The PDK used here is IHP SG13G2 with a modified .lib file: the timing, capacitance and power values were changed, while the .lef, .gds and wire RC files are unchanged. All results below are for the modified .lib, and differ from what the original PDK gives.

==> src/rtl/video_axis_pkg.sv <==
// Shared types and constants for the AXI4-Stream video test-pattern generator:
// pattern codes, RGB888 colour constants and the sequencer state encoding.
package video_axis_pkg;

  typedef enum logic [1:0] {
    PAT_SOLID = 2'd0,
    PAT_GRID  = 2'd1,
    PAT_BARS  = 2'd2,
    PAT_RAMP  = 2'd3
  } pattern_e;

  typedef enum logic [1:0] {
    ST_IDLE      = 2'd0,
    ST_ACTIVE    = 2'd1,
    ST_LINE_GAP  = 2'd2,
    ST_FRAME_GAP = 2'd3
  } state_e;

  localparam logic [23:0] RGB_WHITE   = 24'hFFFFFF;
  localparam logic [23:0] RGB_YELLOW  = 24'hFFFF00;
  localparam logic [23:0] RGB_CYAN    = 24'h00FFFF;
  localparam logic [23:0] RGB_GREEN   = 24'h00FF00;
  localparam logic [23:0] RGB_MAGENTA = 24'hFF00FF;
  localparam logic [23:0] RGB_RED     = 24'hFF0000;
  localparam logic [23:0] RGB_BLUE    = 24'h0000FF;
  localparam logic [23:0] RGB_BLACK   = 24'h000000;
  localparam logic [23:0] RGB_GRAY    = 24'h808080;

  // Classic eight-bar order, left to right.
  function automatic logic [23:0] bar_colour(input logic [2:0] idx);
    logic [23:0] rgb;
    case (idx)
      3'd0:    rgb = RGB_WHITE;
      3'd1:    rgb = RGB_YELLOW;
      3'd2:    rgb = RGB_CYAN;
      3'd3:    rgb = RGB_GREEN;
      3'd4:    rgb = RGB_MAGENTA;
      3'd5:    rgb = RGB_RED;
      3'd6:    rgb = RGB_BLUE;
      default: rgb = RGB_BLACK;
    endcase
    return rgb;
  endfunction

endpackage

==> src/rtl/axis_pattern_pixel.sv <==
// Combinational pixel generator: maps (x, y, pattern) to an RGB888 value.
// The parent registers the result, so this block carries no state.
module axis_pattern_pixel
  import video_axis_pkg::*;
#(
  parameter int WIDTH        = 1920,
  parameter int HEIGHT       = 1080,
  parameter int DATA_WIDTH   = 24,
  parameter int COORD_WIDTH  = 16,
  parameter int GRID_SPACING = 64
) (
  input  logic [COORD_WIDTH-1:0] x,
  input  logic [COORD_WIDTH-1:0] y,
  input  pattern_e               sel,
  output logic [DATA_WIDTH-1:0]  pixel
);

  localparam int BAR_W = (WIDTH >= 8) ? WIDTH / 8 : 1;
  localparam logic [COORD_WIDTH-1:0] GRID_MASK = COORD_WIDTH'(GRID_SPACING - 1);
  localparam logic [COORD_WIDTH-1:0] X_LAST    = COORD_WIDTH'(WIDTH - 1);
  localparam logic [COORD_WIDTH-1:0] Y_LAST    = COORD_WIDTH'(HEIGHT - 1);

  logic [COORD_WIDTH-1:0] bar_idx_full;
  logic [2:0]             bar_idx;
  logic                   on_grid;
  logic [7:0]             ramp_sum;
  logic [23:0]            rgb;

  always_comb begin
    bar_idx_full = x / COORD_WIDTH'(BAR_W);
    // Leftover columns when WIDTH is not a multiple of 8 fold into the last bar.
    bar_idx  = (bar_idx_full > COORD_WIDTH'(7)) ? 3'd7 : bar_idx_full[2:0];
    on_grid  = ((x & GRID_MASK) == '0) || ((y & GRID_MASK) == '0) ||
               (x == X_LAST) || (y == Y_LAST);
    ramp_sum = x[7:0] + y[7:0];
    rgb      = RGB_GRAY;
    case (sel)
      PAT_SOLID: rgb = RGB_GRAY;
      PAT_GRID:  rgb = on_grid ? RGB_WHITE : RGB_BLACK;
      PAT_BARS:  rgb = bar_colour(bar_idx);
      PAT_RAMP:  rgb = {x[7:0], y[7:0], ramp_sum};
      default:   rgb = RGB_GRAY;
    endcase
    pixel = DATA_WIDTH'(rgb);
  end

endmodule

==> src/rtl/axis_video_pattern_gen.sv <==
// AXI4-Stream video test-pattern source: raster sequencer with optional
// line/frame blanking gaps, registered outputs and frame completion stats.
module axis_video_pattern_gen
  import video_axis_pkg::*;
#(
  parameter int WIDTH        = 1920,
  parameter int HEIGHT       = 1080,
  parameter int DATA_WIDTH   = 24,
  parameter int COORD_WIDTH  = 16,
  parameter int GRID_SPACING = 64,
  parameter int LINE_GAP     = 0,
  parameter int FRAME_GAP    = 0
) (
  input  logic                  clk,
  input  logic                  rst_n,
  input  logic                  enable,
  input  logic [1:0]            pattern_sel,
  output logic [DATA_WIDTH-1:0] m_axis_tdata,
  output logic                  m_axis_tvalid,
  output logic                  m_axis_tlast,
  output logic                  m_axis_tuser,
  input  logic                  m_axis_tready,
  output logic                  frame_done,
  output logic [15:0]           frame_count,
  output logic                  busy
);

  localparam int MAX_GAP = (LINE_GAP > FRAME_GAP) ? LINE_GAP : FRAME_GAP;
  localparam int GAP_W   = (MAX_GAP > 1) ? $clog2(MAX_GAP + 1) : 1;
  localparam logic [COORD_WIDTH-1:0] X_LAST = COORD_WIDTH'(WIDTH - 1);
  localparam logic [COORD_WIDTH-1:0] Y_LAST = COORD_WIDTH'(HEIGHT - 1);
  localparam logic [GAP_W-1:0] LINE_RELOAD  = GAP_W'((LINE_GAP > 0) ? LINE_GAP - 1 : 0);
  localparam logic [GAP_W-1:0] FRAME_RELOAD = GAP_W'((FRAME_GAP > 0) ? FRAME_GAP - 1 : 0);

  state_e                 state_q, state_d;
  logic [COORD_WIDTH-1:0] x_q, x_d, y_q, y_d;
  pattern_e               sel_q, sel_d;
  logic [GAP_W-1:0]       gap_q, gap_d;
  logic [DATA_WIDTH-1:0]  tdata_q, tdata_d;
  logic                   tvalid_q, tvalid_d, tlast_q, tlast_d, tuser_q, tuser_d;
  logic                   frame_done_q, frame_done_d;
  logic [15:0]            frame_count_q, frame_count_d;
  logic                   beat_done, load;
  logic [DATA_WIDTH-1:0]  pixel;

  // Fed with the next coordinates so a freshly loaded beat lines up with x/y.
  axis_pattern_pixel #(
    .WIDTH        (WIDTH),
    .HEIGHT       (HEIGHT),
    .DATA_WIDTH   (DATA_WIDTH),
    .COORD_WIDTH  (COORD_WIDTH),
    .GRID_SPACING (GRID_SPACING)
  ) u_pixel (
    .x     (x_d),
    .y     (y_d),
    .sel   (sel_d),
    .pixel (pixel)
  );

  always_comb begin
    // NOTE: every signal written here gets a default first, so no path can infer a latch.
    state_d       = state_q;
    x_d           = x_q;
    y_d           = y_q;
    sel_d         = sel_q;
    gap_d         = gap_q;
    frame_done_d  = 1'b0;
    frame_count_d = frame_count_q;
    load          = 1'b0;
    beat_done     = tvalid_q && m_axis_tready;

    unique case (state_q)
      ST_IDLE: begin
        if (enable) begin
          state_d = ST_ACTIVE;
          x_d     = '0;
          y_d     = '0;
          sel_d   = pattern_e'(pattern_sel);
        end
      end
      ST_ACTIVE: begin
        if (!tvalid_q) begin
          load = 1'b1;
        end else if (beat_done) begin
          if (x_q != X_LAST) begin
            x_d  = x_q + 1'b1;
            load = 1'b1;
          end else if (y_q != Y_LAST) begin
            x_d = '0;
            y_d = y_q + 1'b1;
            if (LINE_GAP == 0) begin
              load = 1'b1;
            end else begin
              state_d = ST_LINE_GAP;
              gap_d   = LINE_RELOAD;
            end
          end else begin
            frame_done_d  = 1'b1;
            frame_count_d = frame_count_q + 16'd1;
            x_d           = '0;
            y_d           = '0;
            if (FRAME_GAP != 0) begin
              state_d = ST_FRAME_GAP;
              gap_d   = FRAME_RELOAD;
            end else if (enable) begin
              sel_d = pattern_e'(pattern_sel);
              load  = 1'b1;
            end else begin
              state_d = ST_IDLE;
            end
          end
        end
      end
      ST_LINE_GAP: begin
        if (gap_q == '0) begin
          state_d = ST_ACTIVE;
          load    = 1'b1;
        end else begin
          gap_d = gap_q - 1'b1;
        end
      end
      ST_FRAME_GAP: begin
        if (gap_q == '0) begin
          if (enable) begin
            state_d = ST_ACTIVE;
            sel_d   = pattern_e'(pattern_sel);
            load    = 1'b1;
          end else begin
            state_d = ST_IDLE;
          end
        end else begin
          gap_d = gap_q - 1'b1;
        end
      end
      default: state_d = ST_IDLE;
    endcase

    // The beat registers only change on load, which keeps them stable under backpressure.
    tvalid_d = tvalid_q && !beat_done;
    tdata_d  = tdata_q;
    tlast_d  = tlast_q;
    tuser_d  = tuser_q;
    if (load) begin
      tvalid_d = 1'b1;
      tdata_d  = pixel;
      tlast_d  = (x_d == X_LAST);
      tuser_d  = (x_d == '0) && (y_d == '0);
    end
  end

  always_ff @(posedge clk or negedge rst_n) begin
    if (!rst_n) begin
      state_q       <= ST_IDLE;
      x_q           <= '0;
      y_q           <= '0;
      sel_q         <= PAT_SOLID;
      gap_q         <= '0;
      tdata_q       <= '0;
      tvalid_q      <= 1'b0;
      tlast_q       <= 1'b0;
      tuser_q       <= 1'b0;
      frame_done_q  <= 1'b0;
      frame_count_q <= '0;
    end else begin
      // NOTE: non-blocking assignments so every flop samples pre-edge values.
      state_q       <= state_d;
      x_q           <= x_d;
      y_q           <= y_d;
      sel_q         <= sel_d;
      gap_q         <= gap_d;
      tdata_q       <= tdata_d;
      tvalid_q      <= tvalid_d;
      tlast_q       <= tlast_d;
      tuser_q       <= tuser_d;
      frame_done_q  <= frame_done_d;
      frame_count_q <= frame_count_d;
    end
  end

  assign m_axis_tdata  = tdata_q;
  assign m_axis_tvalid = tvalid_q;
  assign m_axis_tlast  = tlast_q;
  assign m_axis_tuser  = tuser_q;
  assign frame_done    = frame_done_q;
  assign frame_count   = frame_count_q;
  assign busy          = (state_q != ST_IDLE);

endmodule

==> config.mk <==
export PLATFORM = ihp-sg13g2
export DESIGN_NAME = axis_video_pattern_gen
export DESIGN_NICKNAME = d
export VERILOG_FILES = /design/src/rtl/video_axis_pkg.sv /design/src/rtl/axis_pattern_pixel.sv /design/src/rtl/axis_video_pattern_gen.sv
export SDC_FILE = /design/constraint.sdc
export NUM_CORES = 1
export LEC_CHECK = 0
export BUFFER_PORTS_ARGS = -buffer_cell sg13g2_buf_4
export CELL_PAD_IN_SITES_DETAIL_PLACEMENT = 1
export CELL_PAD_IN_SITES_GLOBAL_PLACEMENT = 2
export CORE_ASPECT_RATIO = 0.8
export CORE_MARGIN = 20
export CORE_UTILIZATION = 25
export DETAILED_ROUTE_END_ITERATION = 6
export LIB_FILES = /design/modified/sg13g2_stdcell_typ_1p20V_25C.lib
export PLACE_DENSITY_LB_ADDON = 0.1
export SETUP_SLACK_MARGIN = 0.15
export SLEW_MARGIN = 20
export SYNTH_ARGS = -nofsm -noshare
export SYNTH_HDL_FRONTEND = slang
export SYNTH_SLANG_ARGS = --single-unit
export TNS_END_PERCENT = 10
==> constraint.sdc <==
create_clock -name clk -period 5 [get_ports clk]
set_clock_uncertainty 0.05 [all_clocks]
set_input_delay 1 -clock clk [delete_from_list [all_inputs] [get_ports clk]]
set_output_delay 1 -clock clk [all_outputs]
set_load 0.05 [all_outputs]
==> ihp-sg13g2_excerpts/config.mk <==
# Some lines of ihp-sg13g2/config.mk
# A value set with ?= is a default, which the design's own settings replace.
export DONT_USE_CELLS += \
sg13g2_lgcp_1 \
sg13g2_sighold \
sg13g2_slgcp_1 \
sg13g2_dfrbp_2
export CORE_MARGIN ?= 17.5
export PLACE_DENSITY ?= 0.65
export MIN_ROUTING_LAYER    ?= Metal2
export MAX_ROUTING_LAYER    ?= Metal5
==> ihp-sg13g2_excerpts/tech.lef <==
# Some lines of ihp-sg13g2/lef/sg13g2_tech.lef
LAYER Metal2
  TYPE ROUTING ;
  DIRECTION VERTICAL ;
  PITCH 0.48 ;
  WIDTH 0.20 ;
END Metal2
LAYER Metal3
  TYPE ROUTING ;
  DIRECTION HORIZONTAL ;
  PITCH 0.42 ;
  WIDTH 0.20 ;
END Metal3
LAYER Metal4
  TYPE ROUTING ;
  DIRECTION VERTICAL ;
  PITCH 0.48 ;
  WIDTH 0.20 ;
END Metal4
LAYER Metal5
  TYPE ROUTING ;
  DIRECTION HORIZONTAL ;
  PITCH 0.42 ;
  WIDTH 0.20 ;
END Metal5
# Some lines of ihp-sg13g2/lef/sg13g2_stdcell.lef
SITE CoreSite
  CLASS CORE ;
  SIZE 0.48 BY 3.78 ;
END CoreSite
==> ihp-sg13g2_excerpts/setRC.tcl <==
# Some lines of ihp-sg13g2/setRC.tcl
# kohm/um and pF/um, for estimates until the routed wires are extracted.
set_layer_rc -layer Metal2 -resistance 2.53519E-03 -capacitance 1.69121E-04
set_layer_rc -layer Metal3 -resistance 1.54329E-03 -capacitance 1.82832E-04
set_layer_rc -layer Metal4 -resistance 6.31424E-04 -capacitance 1.66454E-04
set_layer_rc -layer Metal5 -resistance 6.84051E-04 -capacitance 8.57431E-05
set_wire_rc -signal -resistance 2.07259E-03 -capacitance 1.73072E-04
set_wire_rc -clock -resistance 2.48603E-03 -capacitance 1.44812E-04
==> ihp-sg13g2_excerpts/modified/cells.lib <==
/* Modified .lib (not the original IHP SG13G2 values) */
/* Excerpt of the modified library that the flow read. It holds, for a selection of cell families,
   the type with the most instances after synthesis of the first run. Some cells of the worst setup
   path after synthesis of the first run are included. Some of that path's arcs have their delay
   table, with only the index points near the path's slews and loads. Of an arc's conditions, only
   those that set its delay on the path are kept. Further tables are examples, with their first few
   index points only. Everything else is left out. */
/* /design/modified/sg13g2_stdcell_typ_1p20V_25C.lib (modified) */
library (sg13g2_stdcell_typ_1p20V_25C) {
  delay_model : table_lookup;
  capacitive_load_unit (1,pf);
  leakage_power_unit : "1pW";
  time_unit : "1ns";
  voltage_unit : "1V";
  nom_voltage : 1.2;
  power_lut_template (POWER_7x7ds1) {
    variable_1 : input_transition_time;
    variable_2 : total_output_net_capacitance;
  }
  lu_table_template (TIMING_DELAY_7x7ds1) {
    variable_1 : input_net_transition;
    variable_2 : total_output_net_capacitance;
  }
  power_lut_template (passive_POWER_7x1ds1) {
    variable_1 : input_transition_time;
  }
  cell (sg13g2_a21oi_1) {
    area : 9.072;
    cell_leakage_power : 138.517;
    pin (Y) {
      direction : "output";
      function : "!((A1*A2)+B1)";
      max_capacitance : 0.3;
    }
    pin (A1) {
      direction : "input";
      capacitance : 0.0030742;
    }
    pin (A2) {
      direction : "input";
      capacitance : 0.00311048;
    }
    pin (B1) {
      direction : "input";
      capacitance : 0.00293586;
    }
  }
  cell (sg13g2_a22oi_1) {
    area : 10.8486;
    pin (Y) {
      direction : "output";
      function : "!((A1*A2)+(B1*B2))";
      max_capacitance : 0.3;
      timing () {
        related_pin : "B2";
        timing_sense : negative_unate;
        timing_type : combinational;
        when : "(A1 * !A2)";
        cell_rise (TIMING_DELAY_7x7ds1) {
          index_1 ("0.0186, 0.0966, 0.174");
          index_2 ("0.001, 0.0234, 0.039");
          values ( \
            "0.0694051, 0.257435, 0.3853", \
            "0.10894, 0.307647, 0.436008", \
            "0.134048, 0.355524, 0.485173" \
          );
        }
      }
    }
    pin (A1) {
      direction : "input";
      capacitance : 0.00316568;
    }
    pin (A2) {
      direction : "input";
      capacitance : 0.0031576;
    }
    pin (B1) {
      direction : "input";
      capacitance : 0.00309863;
    }
    pin (B2) {
      direction : "input";
      capacitance : 0.0030757;
    }
  }
  cell (sg13g2_and2_1) {
    area : 9.072;
    cell_leakage_power : 119.721;
    pin (X) {
      direction : "output";
      function : "(A*B)";
      max_capacitance : 0.3;
      timing () {
        related_pin : "B";
        timing_sense : positive_unate;
        timing_type : combinational;
        cell_fall (TIMING_DELAY_7x7ds1) {
          index_1 ("0.0966, 0.174");
          index_2 ("0.001, 0.0234, 0.039");
          values ( \
            "0.146049, 0.232525, 0.285321", \
            "0.181293, 0.269791, 0.322767" \
          );
        }
      }
    }
    pin (A) {
      direction : "input";
      capacitance : 0.00330533;
    }
    pin (B) {
      direction : "input";
      capacitance : 0.00329696;
    }
  }
  cell (sg13g2_buf_1) {
    area : 7.2576;
    cell_leakage_power : 176.507;
    pin (X) {
      direction : "output";
      function : "A";
      max_capacitance : 0.3;
      timing () {
        related_pin : "A";
        timing_sense : positive_unate;
        timing_type : combinational;
        cell_rise (TIMING_DELAY_7x7ds1) {
          index_1 ("0.0966, 0.174");
          index_2 ("0.001, 0.0234, 0.039");
          values ( \
            "0.0954204, 0.171612, 0.221806", \
            "0.119356, 0.196396, 0.246494" \
          );
        }
      }
    }
    pin (A) {
      direction : "input";
      capacitance : 0.00248973;
    }
  }
  cell (sg13g2_dfrbpq_1) {
    area : 48.9888;
    cell_leakage_power : 525.831;
    pin (Q) {
      direction : "output";
      function : "IQ";
      max_capacitance : 0.3;
      timing () {
        related_pin : "CLK";
        timing_sense : non_unate;
        timing_type : rising_edge;
        cell_rise (TIMING_DELAY_7x7ds1) {
          index_1 ("0.0186, 0.0966, 0.174");
          index_2 ("0.001, 0.0234");
          values ( \
            "0.228216, 0.323472", \
            "0.283069, 0.379165", \
            "0.320546, 0.416465" \
          );
        }
      }
    }
    pin (CLK) {
      direction : "input";
      capacitance : 0.00396064;
      internal_power () {
        rise_power (passive_POWER_7x1ds1) {
          index_1 ("0.0186, 0.0966");
          values ( \
            "0.00916884, 0.00884821" \
          );
        }
      }
    }
    pin (D) {
      direction : "input";
      capacitance : 0.00203006;
    }
    pin (RESET_B) {
      direction : "input";
      capacitance : 0.00727392;
    }
    ff (IQ,IQN) {
      clear : "RESET_B'";
      clocked_on : "CLK";
      next_state : "D";
    }
  }
  cell (sg13g2_inv_1) {
    area : 5.4432;
    cell_leakage_power : 80.6441;
    pin (Y) {
      direction : "output";
      function : "!(A)";
      max_capacitance : 0.3;
      timing () {
        related_pin : "A";
        timing_sense : negative_unate;
        timing_type : combinational;
        cell_rise (TIMING_DELAY_7x7ds1) {
          index_1 ("0.0186, 0.0966, 0.174");
          index_2 ("0.001, 0.0234, 0.039");
          values ( \
            "0.0185082, 0.0764072, 0.115323", \
            "0.0358501, 0.114641, 0.155108", \
            "0.0445134, 0.144927, 0.190113" \
          );
        }
      }
    }
    pin (A) {
      direction : "input";
      capacitance : 0.0031542;
    }
  }
  cell (sg13g2_mux2_1) {
    area : 18.144;
    cell_leakage_power : 293.143;
    pin (X) {
      direction : "output";
      function : "(!S*A0)+(S*A1)";
      max_capacitance : 0.3;
      timing () {
        related_pin : "A0";
        timing_sense : positive_unate;
        timing_type : combinational;
        cell_rise (TIMING_DELAY_7x7ds1) {
          index_1 ("0.0186, 0.0966, 0.174");
          index_2 ("0.001, 0.0234");
          values ( \
            "0.099536, 0.188509", \
            "0.144279, 0.233672", \
            "0.174726, 0.265244" \
          );
        }
      }
    }
    pin (A0) {
      direction : "input";
      capacitance : 0.00347569;
    }
    pin (A1) {
      direction : "input";
      capacitance : 0.00360576;
    }
    pin (S) {
      direction : "input";
      capacitance : 0.00631289;
    }
  }
  cell (sg13g2_nand2_1) {
    area : 7.2576;
    cell_leakage_power : 65.8089;
    pin (Y) {
      direction : "output";
      function : "!(A*B)";
      max_capacitance : 0.3;
      internal_power () {
        related_pin : "B";
        rise_power (POWER_7x7ds1) {
          index_1 ("0.0186, 0.0966");
          index_2 ("0.001, 0.0234, 0.039");
          values ( \
            "0.00191815, 0.00206323, 0.00203896", \
            "0.00176814, 0.00192937, 0.00193448" \
          );
        }
      }
    }
    pin (A) {
      direction : "input";
      capacitance : 0.00337654;
    }
    pin (B) {
      direction : "input";
      capacitance : 0.0034844;
    }
  }
  cell (sg13g2_nand4_1) {
    area : 10.8864;
    pin (Y) {
      direction : "output";
      function : "!(A*B*C*D)";
      max_capacitance : 0.3;
      timing () {
        related_pin : "D";
        timing_sense : negative_unate;
        timing_type : combinational;
        cell_fall (TIMING_DELAY_7x7ds1) {
          index_1 ("0.0186, 0.0966");
          index_2 ("0.001, 0.0234");
          values ( \
            "0.111991, 0.352202", \
            "0.146872, 0.39148" \
          );
        }
      }
    }
    pin (A) {
      direction : "input";
      capacitance : 0.00335911;
    }
    pin (B) {
      direction : "input";
      capacitance : 0.0035221;
    }
    pin (C) {
      direction : "input";
      capacitance : 0.00354401;
    }
    pin (D) {
      direction : "input";
      capacitance : 0.00350923;
    }
  }
  cell (sg13g2_nor2_1) {
    area : 7.2576;
    cell_leakage_power : 73.8019;
    pin (Y) {
      direction : "output";
      function : "!(A+B)";
      max_capacitance : 0.3;
    }
    pin (A) {
      direction : "input";
      capacitance : 0.00337515;
    }
    pin (B) {
      direction : "input";
      capacitance : 0.00324016;
    }
  }
  cell (sg13g2_nor3_1) {
    area : 9.072;
    pin (Y) {
      direction : "output";
      function : "!(A+B+C)";
      max_capacitance : 0.3;
      timing () {
        related_pin : "C";
        timing_sense : negative_unate;
        timing_type : combinational;
        cell_fall (TIMING_DELAY_7x7ds1) {
          index_1 ("0.3294, 0.6408");
          index_2 ("0.001, 0.0234, 0.039");
          values ( \
            "0.109038, 0.297105, 0.376822", \
            "0.136481, 0.404788, 0.513767" \
          );
        }
      }
    }
    pin (A) {
      direction : "input";
      capacitance : 0.00334219;
    }
    pin (B) {
      direction : "input";
      capacitance : 0.00335471;
    }
    pin (C) {
      direction : "input";
      capacitance : 0.00321762;
    }
  }
  cell (sg13g2_o21ai_1) {
    area : 9.072;
    cell_leakage_power : 143.103;
    pin (Y) {
      direction : "output";
      function : "!((A1+A2)*B1)";
      max_capacitance : 0.3;
      timing () {
        related_pin : "A1";
        timing_sense : negative_unate;
        timing_type : combinational;
        cell_rise (TIMING_DELAY_7x7ds1) {
          index_1 ("0.0186, 0.0966");
          index_2 ("0.001, 0.0234");
          values ( \
            "0.0721888, 0.241517", \
            "0.102976, 0.276515" \
          );
        }
      }
      internal_power () {
        related_pin : "B1";
        rise_power (POWER_7x7ds1) {
          index_1 ("0.0186, 0.0966");
          index_2 ("0.001, 0.0234");
          values ( \
            "0.00253743, 0.0033069", \
            "0.00230764, 0.00295326" \
          );
        }
      }
    }
    pin (A1) {
      direction : "input";
      capacitance : 0.00421444;
    }
    pin (A2) {
      direction : "input";
      capacitance : 0.00417575;
    }
    pin (B1) {
      direction : "input";
      capacitance : 0.00401204;
    }
  }
  cell (sg13g2_or4_1) {
    area : 14.5152;
    cell_leakage_power : 197.333;
    pin (X) {
      direction : "output";
      function : "(A+B+C+D)";
      max_capacitance : 0.3;
      timing () {
        related_pin : "A";
        timing_sense : positive_unate;
        timing_type : combinational;
        cell_rise (TIMING_DELAY_7x7ds1) {
          index_1 ("0.0186, 0.0966, 0.174");
          index_2 ("0.001, 0.0234");
          values ( \
            "0.0668745, 0.135819", \
            "0.109524, 0.178317", \
            "0.138995, 0.209011" \
          );
        }
      }
    }
    pin (A) {
      direction : "input";
      capacitance : 0.00359711;
    }
    pin (B) {
      direction : "input";
      capacitance : 0.00347104;
    }
    pin (C) {
      direction : "input";
      capacitance : 0.0034255;
    }
    pin (D) {
      direction : "input";
      capacitance : 0.00331138;
    }
  }
  cell (sg13g2_xnor2_1) {
    area : 14.5152;
    cell_leakage_power : 315.523;
    pin (Y) {
      direction : "output";
      function : "!(A^B)";
      max_capacitance : 0.3;
      timing () {
        related_pin : "A";
        timing_sense : non_unate;
        timing_type : combinational;
        cell_rise (TIMING_DELAY_7x7ds1) {
          index_1 ("0.0186, 0.0966, 0.174");
          index_2 ("0.001, 0.0234, 0.039");
          values ( \
            "0.0582038, 0.199464, 0.295691", \
            "0.0876734, 0.233884, 0.330501", \
            "0.105981, 0.263613, 0.361064" \
          );
        }
      }
    }
    pin (A) {
      direction : "input";
      capacitance : 0.00854512;
    }
    pin (B) {
      direction : "input";
      capacitance : 0.00773423;
    }
  }
}
The following results are with the modified .lib, not the original.
# Word-level counts from Yosys, hierarchy flattened
# Cells that the tools add are included.
dict set report totals {
  ff_bits 81
  input_bits 6
  out_inout_bits 45
  word_cells 109
}
dict set report classes {
  add_sub_neg 5
  n_div 1
  n_lt_le_gt_ge 1
  eq_ne 24
  mux 47
  bitwise 2
  n_reduce_logical 18
}
# cell n
set ops {}
lappend ops {{one-hot mux 24 bit (7 select lines)} 1}
lappend ops {{2-to-1 mux 16 bit} 9}
lappend ops {{one-hot mux 24 bit (4 select lines)} 1}
lappend ops {{zero test 16 bit} 4}
lappend ops {{one-hot mux 16 bit (2 select lines)} 2}
lappend ops {{adder 16 x 1 -> 16 bit, second input constant} 3}
lappend ops {{equality test 16 x 11 -> 1 bit, second input constant} 2}
lappend ops {{inequality test 16 x 11 -> 1 bit, second input constant} 2}
lappend ops {{2-to-1 mux 2 bit} 14}
lappend ops {{2-to-1 mux 24 bit} 1}
lappend ops {{divider 16 x 8 -> 16 bit, second input constant} 1}
lappend ops {{greater-than comparator 16 x 3 -> 1 bit, second input constant} 1}
lappend ops {{inequality test 2 bit, second input constant} 8}
lappend ops {{2-to-1 mux 1 bit} 15}
lappend ops {{equality test 3 bit, second input constant} 3}
lappend ops {{adder 8 bit} 1}
lappend ops {{equality test 2 bit, second input constant} 4}
lappend ops {{one-hot mux 2 bit (4 select lines)} 1}
lappend ops {{AND reduction 8 bit} 1}
lappend ops {{equality test 3 x 2 -> 1 bit, second input constant} 2}
lappend ops {{one-hot mux 2 bit (3 select lines)} 1}
lappend ops {{AND reduction 5 bit} 1}
lappend ops {{equality test 2 x 1 -> 1 bit, second input constant} 2}
lappend ops {{zero test 2 bit} 2}
lappend ops {{11 further kinds} 16}

# Depth between registers and ports, before layout
# Gate-level depths: netlist of the first run.
dict set report logic_depth {
  word_depth 12
  ltp_mapped 24
  ltp_nobuf 17
}

# By module
# A second synthesis of the first run with hierarchy kept.
dict set report hier_totals {
  cells_unflattened 705
  hier_area_um2 10406.7
}
# mod instances cells_each area_per_inst_um2 seq_area_each_um2
set by_module_without_submodules {}
lappend by_module_without_submodules {axis_video_pattern_gen 1 416 7389.8 3870.1}
lappend by_module_without_submodules {axis_pattern_pixel 1 289 3016.9 0.0}

# Least setup slack after synthesis of the first run
# Ideal clock, no wire load.
dict set report synth_path {
  path_kind {input-to-reg}
  from {input port m_axis_tready}
  to {register tdata_q[16], in the netlist m_axis_tdata[16]}
  setup_ns 0.213
  arrival_time_ns 4.896
  required_time_ns 4.737
  slack_ns -0.159
  cell_stages 19
  path_buffers 3
  path_cell_list {nand4_1 buf_4 nor3_2 nand4_1 a221oi_1 nor3_1 a221oi_1 buf_1 and4_1 a221oi_1 buf_2 and3_1 a21o_1 a221oi_1 a21oi_2 and2_1 a22oi_1 a21oi_2 a22oi_1}
}
dict set report synth_between {
  elab_chain_len 10
  elab_cells_between_ends 37
  cone_classes {div: 1; order compare: 1; eq/ne: 11; mux: 16; reduce/logical: 8}
}
# element line
set synth_lines {}
lappend synth_lines {{start, declared} axis_video_pattern_gen.sv:22} ;# input logic m_axis_tready,
lappend synth_lines {{logical AND 1 bit *} axis_video_pattern_gen.sv:70} ;# beat_done = tvalid_q && m_axis_tready;
lappend synth_lines {{2-to-1 mux 16 bit} axis_video_pattern_gen.sv:84} ;# end else if (beat_done) begin
lappend synth_lines {{2-to-1 mux 16 bit} axis_video_pattern_gen.sv:82} ;# if (!tvalid_q) begin
lappend synth_lines {{one-hot mux 16 bit (2 select lines)} axis_video_pattern_gen.sv:72} ;# unique case (state_q)
lappend synth_lines {{divider 16 x 8 -> 16 bit / zero test 16 bit (equally long branches)} {axis_pattern_pixel.sv:30, axis_pattern_pixel.sv:33}}
lappend synth_lines {{greater-than comparator 16 x 3 -> 1 bit / logical OR 1 bit (equally long branches)} {axis_pattern_pixel.sv:32, axis_pattern_pixel.sv:33}}
lappend synth_lines {{2-to-1 mux 3 bit / logical OR 1 bit (equally long branches)} {axis_pattern_pixel.sv:32, axis_pattern_pixel.sv:33}}
lappend synth_lines {{equality test 3 bit, or another cell as far along} video_axis_pkg.sv:32} ;# case (idx)
lappend synth_lines {{one-hot mux 24 bit (7 select lines) / 2-to-1 mux 24 bit (equally long branches)} {video_axis_pkg.sv:32, axis_pattern_pixel.sv:39}}
lappend synth_lines {{one-hot mux 24 bit (4 select lines)} axis_pattern_pixel.sv:37} ;# case (sel)
lappend synth_lines {{end signal, assigned} axis_video_pattern_gen.sv:171} ;# tdata_q <= tdata_d;
lappend synth_lines {{end, declared} axis_video_pattern_gen.sv:39} ;# logic [DATA_WIDTH-1:0] tdata_q, tdata_d;
# Mark *: on every way between the ends. The rest lies on a longest branch, timed or not.
# A chain may end at the register's enable or synchronous reset.

# Worst setup path in the final report of the first run
dict set report layout_path {
  from {input port m_axis_tready}
  to {register tdata_q[21], in the netlist m_axis_tdata[21]}
}
# The elaborated chain is that of the path after synthesis.

# Use of the excerpt's cells after synthesis of the first run
# lib_cell n area_um2
set synth_cell_usage {}
lappend synth_cell_usage {dfrbpq_1 79 3870.1}
lappend synth_cell_usage {inv_1 67 364.7}
lappend synth_cell_usage {nand2_1 66 479.0}
lappend synth_cell_usage {o21ai_1 50 453.6}
lappend synth_cell_usage {a21oi_1 37 335.7}
lappend synth_cell_usage {nor2_1 37 268.5}
lappend synth_cell_usage {a22oi_1 33 358.0}
lappend synth_cell_usage {buf_1 30 217.7}
lappend synth_cell_usage {nand4_1 28 304.8}
lappend synth_cell_usage {xnor2_1 26 377.4}
lappend synth_cell_usage {nor3_1 24 217.7}
lappend synth_cell_usage {and2_1 18 163.3}
lappend synth_cell_usage {mux2_1 17 308.4}
lappend synth_cell_usage {or4_1 8 116.1}
lappend synth_cell_usage {{other types (23)} 191 2255.3}
lappend synth_cell_usage {total 711 10090.4}

# Slew, load and delay along the worst setup path after synthesis of the first run
# Ideal clock, no wire load.
dict set report synth_launch {
  path_kind {input-to-reg}
  input_arrival_ns 1.0000
}
# lib_cell arc edge_in_out in_slew_ns load_pF arc_delay_ns
set synth_path_arcs {}
lappend synth_path_arcs {nand4_1 D->Y rise->fall 0.0000 0.0039 0.1346}
lappend synth_path_arcs {buf_4 A->X fall->fall 0.1644 0.0223 0.1574}
lappend synth_path_arcs {nor3_2 B->Y fall->rise 0.0429 0.0210 0.2354}
lappend synth_path_arcs {nand4_1 C->Y rise->fall 0.2424 0.0168 0.3718}
lappend synth_path_arcs {a221oi_1 A2->Y fall->rise 0.3099 0.0155 0.4757}
lappend synth_path_arcs {nor3_1 C->Y rise->fall 0.3866 0.0028 0.1307}
lappend synth_path_arcs {a221oi_1 C1->Y fall->rise 0.1096 0.0025 0.1482}
lappend synth_path_arcs {buf_1 A->X rise->rise 0.1467 0.0158 0.1617}
lappend synth_path_arcs {and4_1 A->X rise->rise 0.0875 0.0098 0.2596}
lappend synth_path_arcs {a221oi_1 B2->Y rise->fall 0.1014 0.0062 0.1491}
lappend synth_path_arcs {buf_2 A->X fall->fall 0.1337 0.0322 0.1749}
lappend synth_path_arcs {and3_1 C->X fall->fall 0.0728 0.0059 0.1631}
lappend synth_path_arcs {a21o_1 A2->X fall->fall 0.0482 0.0060 0.1802}
lappend synth_path_arcs {a221oi_1 A2->Y fall->rise 0.0540 0.0095 0.2962}
lappend synth_path_arcs {a21oi_2 A2->Y rise->fall 0.2708 0.0100 0.1837}
lappend synth_path_arcs {and2_1 B->X fall->fall 0.1112 0.0030 0.1605}
lappend synth_path_arcs {a22oi_1 B2->Y fall->rise 0.0356 0.0099 0.1538}
lappend synth_path_arcs {a21oi_2 A2->Y rise->fall 0.1922 0.0208 0.2033}
lappend synth_path_arcs {a22oi_1 B1->Y fall->rise 0.1541 0.0020 0.1559}
dict set report synth_capture {
  arrival_time_ns 4.8958
  required_time_ns 4.7372
  slack_ns -0.1586
}

The following results are with the modified .lib, not the original.
==> results of run 1 <==
-- synth_stat cells, types with 16 or more instances --
library cell	number	area share
inv_1	67	0.036
nand2_1	66	0.047
a22oi_1	33	0.035
dfrbpq_1	79	0.38
o21ai_1	50	0.045
mux2_1	17	0.031
xnor2_1	26	0.037
nor3_1	24	0.022
a21oi_1	37	0.033
a221oi_1	16	0.023
nor2_1	37	0.027
nand4_1	28	0.030
buf_1	30	0.022
nand3_1	47	0.042
and2_1	18	0.016
-- cell families after synthesis --
group	Yosys count	share of synthesized area
muxes	17	0.0306
DFF	79	0.384
xor gates and xnor gates	39	0.0561
buffers and inverters	118	0.0854
and+or+nand+nor	307	0.288
AOI/OAI and AO/OA	151	0.157
-- per-stage QoR --
step / cell area [µm²] / setup WS, ns
CTS: 13100 / 0.0832
floorplan: 10100 / -0.0535
global route: 13200 / -0.263
finish: 13200 / 0.0145
global placement: 12000 / -0.544
detailed placement: 12000 / -0.599
-- timing repair --
item | CTS | global route
setup endpoints to repair | 23 | 27
pin swaps | 32 | 18
hold buffers | 0 | 0
resized for setup | 23 | 12
setup buffers | 20 | 11
-- worst paths after layout --
kind	startpoint	to	slack, ns	cells past startpoint
worst max-delay path	m_axis_tready	m_axis_tdata[21]	0.01	24
worst min-delay path	frame_count[15]	frame_count[15]	0.39	1
worst max register to register	x_q[5]	m_axis_tdata[21]	0.16	22
worst min register to register	frame_count[15]	frame_count[15]	0.39	1
max in group asynchronous	rst_n	x_q[0]	2.84	5
min in group asynchronous	rst_n	m_axis_tdata[2]	0.85	1
-- power groups by stage --
stage	clock, µW	combinational (µW)	sequential (µW)
after global routing	932	534	824
after floorplan	0	282	866
after global placement	0	476	823
after detailed placement	0	482	823
final	886	490	817
after CTS	902	491	817
-- layout make-up --
cell class | count | share of cell area
multi-input combinational | 514 | 0.413
inverter | 67 | 0.0277
clock buffer | 18 | 0.0579
sequential | 79 | 0.293
timing repair buffer | 295 | 0.208
-- flip-flops by register name (all words and copies together), names as in the netlist --
signal / count
frame_count: 16
x_q: 16
frame_done: 1
m_axis_tuser: 1
m_axis_tdata: 24
sel_q: 2
y_q: 16
m_axis_tlast: 1
state_q: 1
m_axis_tvalid: 1
-- metal layers --
layer,vias up,part of all wire,track usage
Metal4,0,0.0067,0
Metal2,2771,0.49,0.153
Metal3,48,0.50,0.123
Metal5,-,0,0
Metal1,3086,-,-
==> impl_metrics.json, run 1 <==
{
  "hold-worst-slack_ns": 0.385,
  "insertedDiodeCount": 0,
  "grt_pass1_wl_um": 45800,
  "area_delta_synth_final_pct": 30.7,
  "drc": 0,
  "antenna_found_initial": 0,
  "drt_iter0_drc": 223,
  "grt_start_max_net_pins": 17,
  "crit_path_end_kind": "flop",
  "power.total_uw": 2190,
  "powerDensity_nw_per_um2": 166,
  "max_slew_margin": 0.767,
  "worst_pin_slew_ns": 0.583,
  "numCtsBuffers": 17,
  "crit_path_frequent_cell": "buf_1",
  "sequential_cell_area_um2": 3870,
  "wl_um": 29500,
  "setup_tns_ns": 0,
  "cts_root_buf": "buf_8",
  "metal2_length_um": 14600,
  "tritoncts": "built",
  "die_w_um": 265,
  "final_util": 0.338,
  "critPathSlowestCell": "a221oi_1",
  "p_leak_uw": 2.34,
  "synth.distinct_cells": 37,
  "status": "complete, but fails checks",
  "path_max_fanout": 7,
  "p_sw_uw": 594,
  "drv_cap": 0,
  "sw_frac_of_total": 0.271,
  "metal3_length_um": 14700,
  "h-tree-depth": 4,
  "cts.sinks": 79,
  "dieHeight_um": 220,
  "grt_usage": 0.0685,
  "yosys_warnings": 1,
  "initial_core_util": 0.259,
  "ant_nets": 0,
  "max_freq_mhz": 201,
  "dp.final_hpwl_um": 23900,
  "die_area_um2": 58100,
  "synth_seq_cells": 79,
  "final_common_cell": "buf_1",
  "cp_cell_sequence": "buf_16 > nand4_1 > buf_4 > buf_1 > nor4_2 > buf_1 > mux2_1 > buf_1 > or3_1 > mux2_2 > o21ai_1 > a221oi_1 > buf_8 > buf_8 > and2_1 > a21oi_2 > a221oi_1 > buf_2 > a21oi_2 > and2_1 > a22oi_1 > a21oi_2 > buf_1 > a22oi_1",
  "report.final.slew_viol_count": 0,
  "overflow": 0,
  "p_clk_frac": 0.404,
  "hold_class": "flop to flop",
  "wl_per_cell_um": 30.3,
  "synth_seq_area_share": 0.384,
  "via_count": 5905,
  "dp_cells": 924,
  "clk_pin_slew_ns": 0.04,
  "ios": 51,
  "rsz0062_at_grt": "true",
  "worstPathRequired_ns": 5.12,
  "min_period_ns": 4.99,
  "rows": 46,
  "stdcell_count": 973,
  "violations": "fanout limit",
  "cp_top_family": "compound AO/OA/AOI/OAI gates",
  "max-clock-path-buffers": 2,
  "syn-cell-area_um2": 10100,
  "finalSetupViolations": 0,
  "portBuffers": 50,
  "drive_gt1_frac": 0.152,
  "synth_nets": 717,
  "fillerInstances": 2884,
  "tap-cell-count": 0,
  "drv_fanout": 1,
  "finalCritPeriodShare": 0.997,
  "worst_ep_arrival_time_ns": 5.10,
  "final_nets": 980,
  "p_seq_frac": 0.372,
  "core_um2": 39000,
  "globalplace.congestion": 0.490,
  "p_comb_frac": 0.223,
  "drt_first_pass_iters": 4,
  "slowest_delay_ns": 0.39,
  "finalHoldViolCount": 0,
  "viasPerCell": 6.07,
  "p_int_uw": 1600,
  "synth_ff_type": "dfrbpq_1",
  "synth_cells": 711,
  "postSynthAreaPerCell_um2": 14.2,
  "critPathLaunchType": "input pin",
  "grt_pass1_vias": 6685,
  "multi_input_area_um2": 5450,
  "dr_wl_metal4_um": 199,
  "critPathBufInv": 9,
  "worstSetupPathType": "input pin to flop",
  "mostFrequentLayoutCells": "buf_1, dfrbpq_1, inv_1",
  "clk-insertion-delay-late_ns": 0.37,
  "vdd_ir_drop_max_mv": 2.65
}
Note: power is estimated with default switching activity, not from simulation.
==> run 2, diff against run 1 <==
--- a/config.mk
+++ b/config.mk
@@ -15,3 +15,3 @@
 export LIB_FILES = /design/modified/sg13g2_stdcell_typ_1p20V_25C.lib
-export PLACE_DENSITY_LB_ADDON = 0.1
+export PLACE_DENSITY = 0.57
 export SETUP_SLACK_MARGIN = 0.15
--- a/constraint.sdc
+++ b/constraint.sdc
@@ -4,2 +4,2 @@
 set_output_delay 1 -clock clk [all_outputs]
-set_load 0.05 [all_outputs]
+set_load 0.02 [all_outputs]
The following results are with the modified .lib, not the original.
==> impl_metrics.json, run 2 (same netlist as run 1, synthesis figures left out) <==
{
  "dp.final_hpwl_um": 23500,
  "mostFrequentLayoutCells": "buf_1, dfrbpq_1, inv_1",
  "tap-cell-count": 0,
  "dpl_worst_slack_ns": -0.555,
  "h-tree-depth": 4,
  "finalSetupViolations": 14,
  "wl_per_cell_um": 30.5,
  "critPathLaunchType": "input pin",
  "max_freq_mhz": 198,
  "portBuffers": 50,
  "area_delta_synth_final_pct": 28.4,
  "rows": 46,
  "drc": 0,
  "status": "complete, but fails checks",
  "final_nets": 956,
  "metal3_length_um": 14400,
  "grt_usage": 0.0665,
  "wl_um": 28900,
  "crit_path_end_kind": "flop",
  "tritoncts": "built",
  "drt_first_pass_iters": 4,
  "numCtsBuffers": 17,
  "clk-insertion-delay-late_ns": 0.36,
  "insertedDiodeCount": 0,
  "largest_register_ffs": 24,
  "die_area_um2": 58100,
  "max_slew_margin": 0.783,
  "worst_pin_slew_ns": 0.543,
  "viasPerCell": 6.26,
  "clk_pin_slew_ns": 0.04,
  "globalplace.congestion": 0.496,
  "critPathSlowestCell": "nand4_1",
  "drt_iter0_drc": 200,
  "dieHeight_um": 220,
  "cts_root_buf": "buf_8",
  "finalHoldViolCount": 0,
  "cp_top_family": "compound AO/OA/AOI/OAI gates",
  "powerDensity_nw_per_um2": 166,
  "vdd_ir_drop_max_mv": 3.51,
  "rsz0062_at_grt": "true",
  "grt_start_max_net_pins": 17,
  "hold_class": "flop to flop",
  "overflow": 0,
  "grt_pass1_wl_um": 44900,
  "path_max_fanout": 7,
  "die_w_um": 265,
  "antenna_found_initial": 0,
  "report.final.slew_viol_count": 0,
  "cts.sinks": 79,
  "ios": 51,
  "core_um2": 39000,
  "min_period_ns": 5.06,
  "drv_fanout": 1,
  "critPathBufInv": 5,
  "drive_gt1_frac": 0.142,
  "violations": "fanout limit, setup timing",
  "worst_ep_arrival_time_ns": 5.16,
  "drv_cap": 0,
  "layout_setup_ws_ns": -0.0585,
  "worstPathRequired_ns": 5.10,
  "cp_cell_sequence": "buf_16 > and4_1 > nand4_1 > buf_4 > a22oi_1 > nand4_1 > a21o_1 > nand2_2 > nor2_1 > a221oi_1 > buf_2 > nand3_1 > a21o_1 > a221oi_1 > buf_2 > a21oi_2 > and2_1 > a22oi_1 > a21oi_2 > buf_8 > a22oi_1",
  "p_leak_uw": 2.36,
  "finalCritPeriodShare": 1.01,
  "hold-worst-slack_ns": 0.384,
  "fillerInstances": 2894,
  "slowest_delay_ns": 0.40,
  "ant_nets": 0,
  "holdBufCountCts": 0,
  "max-clock-path-buffers": 2,
  "via_count": 5939,
  "dr_wl_metal4_um": 511,
  "grt_pass1_vias": 6578,
  "final_common_cell": "buf_1",
  "worstSetupPathType": "input pin to flop",
  "metal2_length_um": 13900,
  "initial_core_util": 0.259,
  "crit_path_frequent_cell": "a22oi_1"
}
-- run 2: repair_timing --
item,in CTS,in global routing
setup endpoints to repair,23,28
gates resized for setup,14,9
setup buffers,13,6
endpoints found under the hold margin,0,0
pin swaps,38,21
gates cloned,0,0
-- run 2: final cells by class --
| class | count | area, µm² | area share |
|---|---|---|---|
| Sequential cell | 79 | 3870 | 0.299 |
| Clock buffer | 18 | 764 | 0.0589 |
| Inverter | 67 | 365 | 0.0281 |
| Multi-Input combinational cell | 514 | 5440 | 0.420 |
| Timing Repair Buffer | 271 | 2520 | 0.195 |
-- run 2: worst paths after layout --
path / slack (ns) / startpoint / end / depth (start not counted)
setup reg to reg: 0.04 / x_q[3] / m_axis_tdata[16] / 21
setup / recovery: -0.06 / m_axis_tready / m_axis_tdata[16] / 21
hold / removal: 0.38 / frame_count[15] / frame_count[15] / 1
hold reg to reg: 0.38 / frame_count[15] / frame_count[15] / 1
max in group asynchronous: 2.80 / rst_n / x_q[14] / 4
min in group asynchronous: 0.88 / rst_n / m_axis_tdata[5] / 1
-- run 2: power breakdown --
group	switching, µW	internal, µW
registers	40.5	775
logic	259	196
clock network	254	627
total	553	1600
-- run 2: metrics by stage --
stage | instances | utilization | total power [µW] | area, µm² | TNS [ns]
finish | 949 | 0.332 | 2150 | 13000 | -0.348
floorplan | 711 | - | 1110 | 10100 | -0.527
CTS | 943 | 0.330 | 2160 | 12900 | -0.0294
detailed placement | 912 | 0.306 | 1260 | 11900 | -10.86
global route | 949 | 0.332 | 2240 | 13000 | -6.27
global placement | 912 | 0.306 | 1260 | 11900 | -8.93
-- run 2: layer usage --
metal / global-route usage / part of all wire / vias up
Metal5: 0 / 0 / -
Metal4: 0 / 0.018 / 0
Metal3: 0.122 / 0.50 / 100
Metal2: 0.146 / 0.48 / 2802
Metal1: - / - / 3037
==> run 3, diff against run 2 <==
Settings changed: CAP_MARGIN from default to 20, CORE_MARGIN 20 to default.
The following results are with the modified .lib, not the original.
==> impl_metrics.json, run 3 (same netlist as run 1, synthesis figures left out) <==
{
  "portBuffers": 50,
  "final_common_cell": "buf_1",
  "worst_ep_arrival_time_ns": 5.17,
  "initial_core_util": 0.253,
  "antenna_found_initial": 0,
  "cts_root_buf": "buf_8",
  "powerDensity_nw_per_um2": 162,
  "min_period_ns": 5.06,
  "vdd_ir_drop_max_mv": 4.30,
  "grt_start_max_net_pins": 17,
  "h-tree-depth": 4,
  "insertedDiodeCount": 0,
  "holdBufCountCts": 0,
  "grt_usage": 0.0692,
  "p_leak_uw": 2.41,
  "dp.final_hpwl_um": 23400,
  "drive_gt1_frac": 0.162,
  "viasPerCell": 6.21,
  "clk_pin_slew_ns": 0.04,
  "fillerInstances": 2935,
  "stdcell_count": 986,
  "max-clock-path-buffers": 2,
  "finalHoldViolCount": 0,
  "wl_um": 29400,
  "worstSetupPathType": "input pin to flop",
  "area_delta_synth_final_pct": 31.8,
  "violations": "fanout limit, setup timing",
  "report.final.slew_viol_count": 0,
  "grt_pass1_wl_um": 44700,
  "die_w_um": 260,
  "final_area_um2": 13300,
  "path_max_fanout": 7,
  "largest_register_ffs": 24,
  "hold-worst-slack_ns": 0.379,
  "ant_nets": 0,
  "dp_cells": 922,
  "rows": 47,
  "tritoncts": "built",
  "mostFrequentLayoutCells": "buf_1, dfrbpq_1, inv_1",
  "ios": 51,
  "grt_pass1_vias": 6574,
  "slowest_delay_ns": 0.32,
  "worstPathRequired_ns": 5.11,
  "max_freq_mhz": 198,
  "finalCritPeriodShare": 1.01,
  "rsz0062_at_grt": "true",
  "numCtsBuffers": 17,
  "final_util": 0.334,
  "drv_fanout": 1,
  "drc": 0,
  "status": "complete, but fails checks",
  "critPathSlowestCell": "a221oi_1",
  "tap-cell-count": 0,
  "overflow": 0,
  "drt_first_pass_iters": 4,
  "power.total_uw": 2160,
  "critPathLaunchType": "input pin",
  "worst_pin_slew_ns": 0.645,
  "layout_setup_ws_ns": -0.0618,
  "drv_cap": 0,
  "die_area_um2": 55700,
  "clk-insertion-delay-late_ns": 0.37,
  "crit_path_end_kind": "flop",
  "final_nets": 993,
  "core_um2": 39800,
  "wl_per_cell_um": 29.8,
  "cts.sinks": 79,
  "globalplace.congestion": 0.503,
  "dieHeight_um": 215,
  "finalSetupViolations": 14,
  "crit_path_frequent_cell": "buf_2",
  "hold_class": "flop to flop",
  "via_count": 6122,
  "dpl-instance-area_um2": 11900,
  "drt_iter0_drc": 265,
  "max_slew_margin": 0.743
}
[run 3: changes by cell type in the layout (fill, tap and decap cells not counted), moves of 2 or more]
cell,delta
buf_1,+17
buf_8,+2
buf_4,-2
buf_2,+20
nand2_2,+3
nand2_1,-3
[run 3: final cells by class]
cell class	instances	area, µm²	area share
Multi-Input combinational cell	514	5450	0.410
Timing Repair Buffer	308	2840	0.214
Sequential cell	79	3870	0.291
Inverter	67	365	0.0274
Clock buffer	18	764	0.0575
[run 3: routing by layer]
layer,wire (µm),track usage,share of wire
Metal2,14700,0.158,0.50
Metal3,14300,0.122,0.49
Metal4,454,0,0.015
Metal5,0,0,0
[run 3: repair_timing]
| item | CTS | global route |
|---|---|---|
| endpoints found under the setup margin | 23 | 27 |
| setup buffers | 30 | 16 |
| gates resized for setup | 34 | 12 |
| pin swaps | 49 | 35 |
[run 3: power breakdown]
group | internal [µW] | switching [µW]
sequential | 775 | 35.1
combinational | 201 | 264
clock | 628 | 253
total | 1600 | 553
[run 3: worst paths after layout]
check	start	cells after the start	endpoint	slack, ns
max in group asynchronous	rst_n	4	x_q[3]	2.89
max	m_axis_tready	26	m_axis_tdata[16]	-0.06
max reg2reg	x_q[9]	25	m_axis_tdata[16]	0.07
min reg2reg	frame_count[15]	1	frame_count[15]	0.38
min in group asynchronous	rst_n	1	m_axis_tdata[21]	0.85
min	frame_count[15]	1	frame_count[15]	0.38
[run 3: stage by stage]
stage	setup slack (ns)	setup TNS, ns
final	-0.0618	-0.433
after global routing	-0.366	-7.77
after CTS	0.107	0
after detailed placement	-0.522	-10.29
after global placement	-0.375	-6.79
after floorplan	-0.0428	-0.527
[run 3: worst max-delay path, delay by kind of cell]
family	cells	cell delay, ns
simple gates	6	1.05
xor+xnor	1	0.24
compound gates	9	1.53
buf+inv	10	1.37
